## config.mk

```make
export PLATFORM = ihp-sg13g2
export DESIGN_NAME = spi_shift_engine
export DESIGN_NICKNAME = d
export VERILOG_FILES = /design/src/rtl/spi_pkg.sv /design/src/rtl/spi_edge_detect.sv /design/src/rtl/spi_shift_engine.sv
export SDC_FILE = /design/constraint.sdc
export NUM_CORES = 1
export LEC_CHECK = 0
export BUFFER_PORTS_ARGS = -buffer_cell sg13g2_buf_2
export CAP_MARGIN = 15
export CORE_UTILIZATION = 63
export CTS_CLUSTER_DIAMETER = 120
export DETAILED_ROUTE_END_ITERATION = 8
export PLACE_DENSITY = 0.87
export SETUP_SLACK_MARGIN = 0.02
export SLEW_MARGIN = 20
export SYNTH_ARGS = -nofsm -noshare
export SYNTH_HDL_FRONTEND = slang
export SYNTH_SLANG_ARGS = --single-unit
export TNS_END_PERCENT = 10
```

## constraint.sdc

```tcl
create_clock -name clk_i -period 3.6 [get_ports clk_i]
set_clock_uncertainty 0.05 [all_clocks]
set_input_delay 0.54 -clock clk_i [delete_from_list [all_inputs] [get_ports clk_i]]
set_output_delay 0.54 -clock clk_i [all_outputs]
set_load 0.02 [all_outputs]
```

## src/rtl/spi_pkg.sv

```systemverilog
// Shared types and constants for the SPI master shift engine.
package spi_pkg;

  localparam int DATA_WIDTH_DEF = 8;

  typedef enum logic [1:0] {IDLE, XFER, DONE} state_e;

  // SPI modes encoded as {cpol, cpha}
  localparam logic [1:0] MODE0 = 2'b00;
  localparam logic [1:0] MODE1 = 2'b01;
  localparam logic [1:0] MODE2 = 2'b10;
  localparam logic [1:0] MODE3 = 2'b11;

endpackage

```

## src/rtl/spi_edge_detect.sv

```systemverilog
// Classifies sclk transitions, seen in the clk domain, as leading or trailing
// relative to the clock idle level.
module spi_edge_detect (
  input  logic clk_i,
  input  logic rst_i,
  input  logic sclk_i,
  input  logic cpol_i,
  output logic lead_o,
  output logic trail_o
);

  logic sclk_q;

  always_ff @(posedge clk_i) begin
    if (rst_i) sclk_q <= cpol_i;
    else       sclk_q <= sclk_i;
  end

  // A leading edge leaves the idle level, a trailing edge returns to it.
  assign lead_o  = (sclk_i != sclk_q) && (sclk_i != cpol_i);
  assign trail_o = (sclk_i != sclk_q) && (sclk_i == cpol_i);

endmodule

```

## src/rtl/spi_shift_engine.sv

```systemverilog
// SPI master shift engine: owns chip-select, shifts mosi/miso on edges of the
// externally generated sclk, and hands a start/busy/done handshake to the host.
module spi_shift_engine
  import spi_pkg::*;
#(
  parameter int DATA_WIDTH = DATA_WIDTH_DEF,
  parameter int CNT_W      = 5
) (
  input  logic                  clk_i,
  input  logic                  rst_i,
  input  logic                  start_i,
  input  logic [DATA_WIDTH-1:0] tx_data_i,
  input  logic                  cpol_i,
  input  logic                  cpha_i,
  input  logic                  lsb_first_i,
  input  logic                  sclk_i,
  input  logic                  miso_i,
  output logic                  cs_o,
  output logic                  mosi_o,
  output logic [DATA_WIDTH-1:0] rx_data_o,
  output logic                  busy_o,
  output logic                  done_o
);

  state_e                state_q;
  logic [DATA_WIDTH-1:0] tx_q, rx_q, rx_data_q;
  logic [CNT_W-1:0]      cnt_q;
  logic                  cpol_l_q, cpha_l_q, lsb_l_q;
  logic                  cs_q, mosi_q, busy_q, done_q;

  logic                  cpol_sel, lead, trail, sample, shift, last;
  logic                  tx_bit_d;
  logic [DATA_WIDTH-1:0] rx_shift_d;

  function automatic logic [DATA_WIDTH-1:0] advance(input logic [DATA_WIDTH-1:0] w,
                                                    input logic lsb);
    return lsb ? (w >> 1) : (w << 1);
  endfunction

  // Outside a transfer follow the live cpol so sclk_q tracks the idle level.
  assign cpol_sel = (state_q == IDLE) ? cpol_i : cpol_l_q;

  spi_edge_detect u_edge (
    .clk_i   (clk_i),
    .rst_i   (rst_i),
    .sclk_i  (sclk_i),
    .cpol_i  (cpol_sel),
    .lead_o  (lead),
    .trail_o (trail)
  );

  assign sample     = cpha_l_q ? trail : lead;
  assign shift      = cpha_l_q ? lead  : trail;
  assign last       = (cnt_q == CNT_W'(DATA_WIDTH));
  assign tx_bit_d   = lsb_l_q ? tx_q[0] : tx_q[DATA_WIDTH-1];
  assign rx_shift_d = lsb_l_q ? {miso_i, rx_q[DATA_WIDTH-1:1]}
                              : {rx_q[DATA_WIDTH-2:0], miso_i};

  always_ff @(posedge clk_i) begin
    if (rst_i) begin
      state_q   <= IDLE;
      tx_q      <= '0;
      rx_q      <= '0;
      rx_data_q <= '0;
      cnt_q     <= '0;
      cpol_l_q  <= 1'b0;
      cpha_l_q  <= 1'b0;
      lsb_l_q   <= 1'b0;
      cs_q      <= 1'b1;
      mosi_q    <= 1'b0;
      busy_q    <= 1'b0;
      done_q    <= 1'b0;
    end else begin
      done_q <= 1'b0;
      case (state_q)
        IDLE: begin
          if (start_i) begin
            cpol_l_q <= cpol_i;
            cpha_l_q <= cpha_i;
            lsb_l_q  <= lsb_first_i;
            rx_q     <= '0;
            cnt_q    <= '0;
            cs_q     <= 1'b0;
            busy_q   <= 1'b1;
            state_q  <= XFER;
            // cpha=0 needs the first bit set up before the first leading edge.
            if (cpha_i) begin
              tx_q <= tx_data_i;
            end else begin
              tx_q   <= advance(tx_data_i, lsb_first_i);
              mosi_q <= lsb_first_i ? tx_data_i[0] : tx_data_i[DATA_WIDTH-1];
            end
          end
        end
        XFER: begin
          if (cpha_l_q && last) begin
            state_q <= DONE;
          end else begin
            if (sample) begin
              rx_q  <= rx_shift_d;
              cnt_q <= cnt_q + CNT_W'(1);
            end
            // With cpha=0 the trail after the final sample only closes the sclk cycle.
            if (shift) begin
              if (!cpha_l_q && last) begin
                state_q <= DONE;
              end else begin
                mosi_q <= tx_bit_d;
                tx_q   <= advance(tx_q, lsb_l_q);
              end
            end
          end
        end
        DONE: begin
          rx_data_q <= rx_q;
          done_q    <= 1'b1;
          cs_q      <= 1'b1;
          busy_q    <= 1'b0;
          state_q   <= IDLE;
        end
        default: state_q <= IDLE;
      endcase
    end
  end

  assign cs_o      = cs_q;
  assign mosi_o    = mosi_q;
  assign rx_data_o = rx_data_q;
  assign busy_o    = busy_q;
  assign done_o    = done_q;

endmodule

```

== Word level (Yosys, flattened, before mapping) ==
Index checks and enable logic that the tools add are counted.

* Input bits: 16
* Register bits: 39
* Logic and storage cells: 81
* Output and inout port bits: 12

* Reductions and logical operators: 14
* Equal/unequal tests: 14
* $add $sub $neg: 1
* Multiplexer cells: 39

{| class="wikitable"
|+ Operators by type and width
! cell !! number
|-
| two-way mux 8 bit || 11
|-
| case mux 8 bit (2 select lines) || 2
|-
| two-way mux 5 bit || 3
|-
| two-way mux 1 bit || 14
|-
| inequality test 2 bit, second input constant || 6
|-
| case mux 5 bit (2 select lines) || 1
|-
| two-way mux 2 bit || 4
|-
| inequality test 3 bit, second input constant || 2
|-
| case mux 1 bit (2 select lines) || 3
|-
| AND reduction 6 bit || 1
|-
| adder 5 x 1 -> 5 bit, second input constant || 1
|-
| == test 5 x 4 -> 1 bit, second input constant || 1
|-
| AND reduction 5 bit || 1
|-
| logical AND 1 bit || 4
|-
| case mux 2 bit (2 select lines) || 1
|-
| AND reduction 2 bit || 2
|-
| AND reduction 4 bit || 1
|-
| nonzero test 2 bit || 2
|-
| AND reduction 3 bit || 1
|-
| == test 2 x 1 -> 1 bit, second input constant || 1
|-
| == test 2 bit, second input constant || 1
|-
| zero test 2 bit || 1
|-
| inequality test 1 bit || 2
|-
| == test 1 bit || 1
|-
| zero test 1 bit || 1
|}

== Longest topological paths before layout ==
* Depth in word-level cells: 8
* Depth in mapped cells: 9
* Gate-level depth less buffers: 6

== By module ==
Synthesis repeated with hierarchy kept, for this count alone.

* Cells, all modules: 269
* Area total of the unflattened synthesis: 4316.5 um2

{| class="wikitable"
|+ By module, submodules not included
! module !! area each (um2) !! seq. area each (um2) !! cells each !! times used
|-
| spi_shift_engine || 4178.6 || 1861.6 || 260 || 1
|-
| spi_edge_detect || 137.9 || 49.0 || 9 || 1
|}

== Worst setup path after synthesis ==
OpenSTA, ideal clock, no wires.

* Kind: input-to-reg
* Start point: input start_i
* End point: register rx_q[4]
* Stages on the path: 8
* Setup slack: 2030 ps
* Library setup time: 126 ps
* Data arrival time: 1394 ps
* Buffers on the path: 2
* Path through: nor2b_1 -> nand2_1 -> a21o_1 -> a221oi_1 -> buf_2 -> buf_8 -> nand3_1 -> a21oi_1

* Cells in the longest elaborated chain, start to end: 2

{| class="wikitable"
|+ Ends and longest elaborated chain
! element !! line !! RTL
|-
| start, declared || spi_shift_engine.sv:11 || <nowiki>input logic start_i,</nowiki>
|-
| inequality test 2 bit (no line) || n/a ||
|-
| AND reduction 4 bit (no line) || n/a ||
|-
| end signal, assigned || spi_shift_engine.sv:100 || <nowiki>rx_q <= rx_shift_d;</nowiki>
|-
| end, declared || spi_shift_engine.sv:26 || <nowiki>logic [DATA_WIDTH-1:0] tx_q, rx_q, rx_data_q;</nowiki>
|}

No other way between the ends.
A chain may end at the register's enable or synchronous reset.

== Worst setup path after layout ==
* Start point: input start_i
* End point: register rx_q[7]

The elaborated chain is that of the path after synthesis.

==> metrics.md <==
| Metric | Value |
|---|---|
| Outcome | `completed` |
| # rows | `21` |
| Port Buffers | `27` |
| Fmax achieved | `between 500 and 600 MHz` |
| Cell area after synthesis | `about 4200 um2` |
| Drt first pass iters | `4` |
| CP endpoint kind | `flop` |
| Final ANT Viol Nets | `0` |
| Initial antenna violation count | `0` |
| RR Startpoint | `state_q[0]` |
| Yosys cell types | `26` |
| Leak Pwr | `124 nW` |
| Final WL | `7060 um` |
| Max-fanout violation count | `0` |
| Post-synthesis cell count | `280` |
| Vias in the first global route | `roughly 2000` |
| Slowest stage delay, CP | `around 310 ps` |
| Routed len/inst | `roughly 20 um` |
| Final TNS setup | `0 ps` |
| Setup Buffers After CTS | `0` |
| Tightest Hold Check Type | `reg -> reg` |
| H-tree depth | `3` |
| Die ar. | `13700 um2` |
| Peak VDD IR | `between 1.5 and 2 mV` |
| Total gr overflow | `0` |
| Final Instance Area | `4890 um2` |
| Register area share after synthesis | `45.1%` |
| Total power draw | `about 910 uW` |
| Commonest non-fill, non-tap cell in the layout | `nand2_1` |
| Most used cell, CP | `buf_1` |
| Core region area | `between 6000 and 7000 um2` |
| CTS Buffer Depth | `2` |
| # Max-Cap Violations | `0` |
| Worst setup SP type | `primary input` |
| Largest net degree at the start of global routing | `9` |
| Slew HR | `a little under nine tenths` |
| Avg Inst Size Synth | `around 15 um2` |
| Layout Nets | `377` |
| Vias | `slightly above 2000` |
| Vias/cell | `roughly 5.7` |
| Tmin final | `1920 ps` |
| Crit-path max FO | `8` |
| Final slew viol count | `0` |
| Area Overhead vs Synth | `15.4%` |
| GP Congestion | `about 0.45` |
| PwrDens | `186 nW/um2` |
| Detailed Place HPWL | `5560 um` |
| Syn. warnings | `1` |
| Dpl cell area | `about 4800 um2` |
| Total CTS buffers | `9` |
| RSZ-0062 raised after global routing | `no` |
| Worst slew pin tran | `about 360 ps` |
| Final Hold Viols | `0` |
| CP Cell Sequence | `buf_2 > nor2b_1 > nand2_1 > a21o_1 > a221oi_1 > buf_1 > buf_1 > nand3_1 > a21oi_1` |
| Worst Path Arrival | `roughly 2000 ps` |
| I/O pin cnt | `28` |
| FF+latch count, synth | `39` |
| CP max stage cell | `a221oi_1` |
| Ant. Diodes | `0` |
| WS Path Type | `in -> reg` |
| Die height | `between 100 and 150 um` |
| Fin crit share | `a little over half` |
| Global-route wire length before repair | `11700 um` |
| Worst skew pair latency | `230 ps` |
| Clock root buffer | `buf_4` |
| Hold Startpoint | `rx_data_o[0]` |
| Most frequent cells in the layout | `nand2_1 (44), dfrbpq_1 (39), tiehi (39)` |
| Cts repair resizes | `0` |
| DR iter-0 viols | `approximately 120` |
| Final setup viols | `0` |
| CP required | `~3700 ps` |
| Tot GR Track Use | `about 7.5%` |
| Share of layout cells above drive strength 1 | `between 10 and 15%` |
| Die W | `about 120 um` |
| Tapcells | `0` |
| # DRC | `0` |
| Clock Pin Slew Worst Setup and Hold Paths | `~40 ps` |
| TritonCTS clock tree | `done` |
| Initial Util | `roughly two thirds` |
| Clock sinks | `39` |
| Crit path launch | `start_i` |
| Cts hold-fix bufs | `0` |
[final timing paths]
kind,to,slack (ps),cells past startpoint
setup / recovery,rx_q[7],1680,9
hold / removal,rx_data_o[0],250,2
setup reg to reg,rx_q[7],1790,8
hold reg to reg,rx_data_o[0],250,2
[stage by stage]
stage	setup WS (ps)	hold WS [ps]	utilization, %	instances
after detailed placement	1470	241	73.4	350
after global placement	1600	237	73.4	350
final	1680	249	75.5	360
after CTS	1680	252	75.5	360
after global routing	1550	273	75.5	360
after floorplan	2030	233	-	318
[critical path, delay by kind of cell]
family	cells	cell delay (ps)
compound gates	3	550
buf+inv	3	450
simple gates	3	440
[per-layer routing]
layer	GRT usage, %	wire length (um)	vias up
Metal2	20.6	4060	891
Metal5	0	0	-
Metal4	0	183	0
Metal1	-	-	1097
Metal3	10.6	2820	52
[power breakdown]
group          internal [mW]  switching, mW  total [mW]
combinational         0.0511         0.0571       0.108
clock                 0.0923         0.0927       0.185
sequential             0.604        0.00913       0.613
total                  0.748          0.159       0.907
[Yosys cell counts]
cell	count	area share (%)
a221oi_1	4	1.4
nor2b_1	22	4.7
buf_1	13	2.2
a21o_1	4	1.2
buf_2	4	0.86
mux2_2	1	0.47
nand3_1	20	4.3
nand2b_1	14	3.0
tiehi	1	0.17
nand4_1	1	0.26
nor2_1	17	2.9
o21ai_1	14	3.0
a21oi_1	32	6.9
mux2_1	23	9.9
or2_1	1	0.21
xnor2_1	1	0.34
nand2_1	44	7.5
buf_8	2	1.1
nand3b_1	1	0.30
and2_1	2	0.43
inv_1	8	1.0
dfrbpq_1	39	45
nor3_1	8	1.7
nor2_2	2	0.51
nor4_1	1	0.26
a22oi_1	1	0.26
[layout make-up]
type | instances | area (um2)
multi-input combinational | 213 | 2100
sequential | 39 | 1910
fill | 301 | 1590
timing repair buffer | 51 | 419
tie | 39 | 283
clock buffer | 9 | 131
inverter | 8 | 43.5
clock inverter | 1 | 5.44
[flip-flops by register name, summed over array words and instances (netlist names)]
register / cells
lsb_l_q: 1
busy_o: 1
tx_q: 8
cnt_q: 5
cpol_l_q: 1
mosi_o: 1
cpha_l_q: 1
cs_o: 1
state_q: 2
rx_q: 8
rx_data_o: 8
done_o: 1
u_edge.sclk_q: 1
[cells by family after synthesis]
group,share of synthesized area (%)
buf+inv,5.23
flops,45.1
compound gates,12.7
mux,10.3
xor+xnor,0.343
simple gates,26.1
other cells,0.171
(Power assumes the default switching activity.)
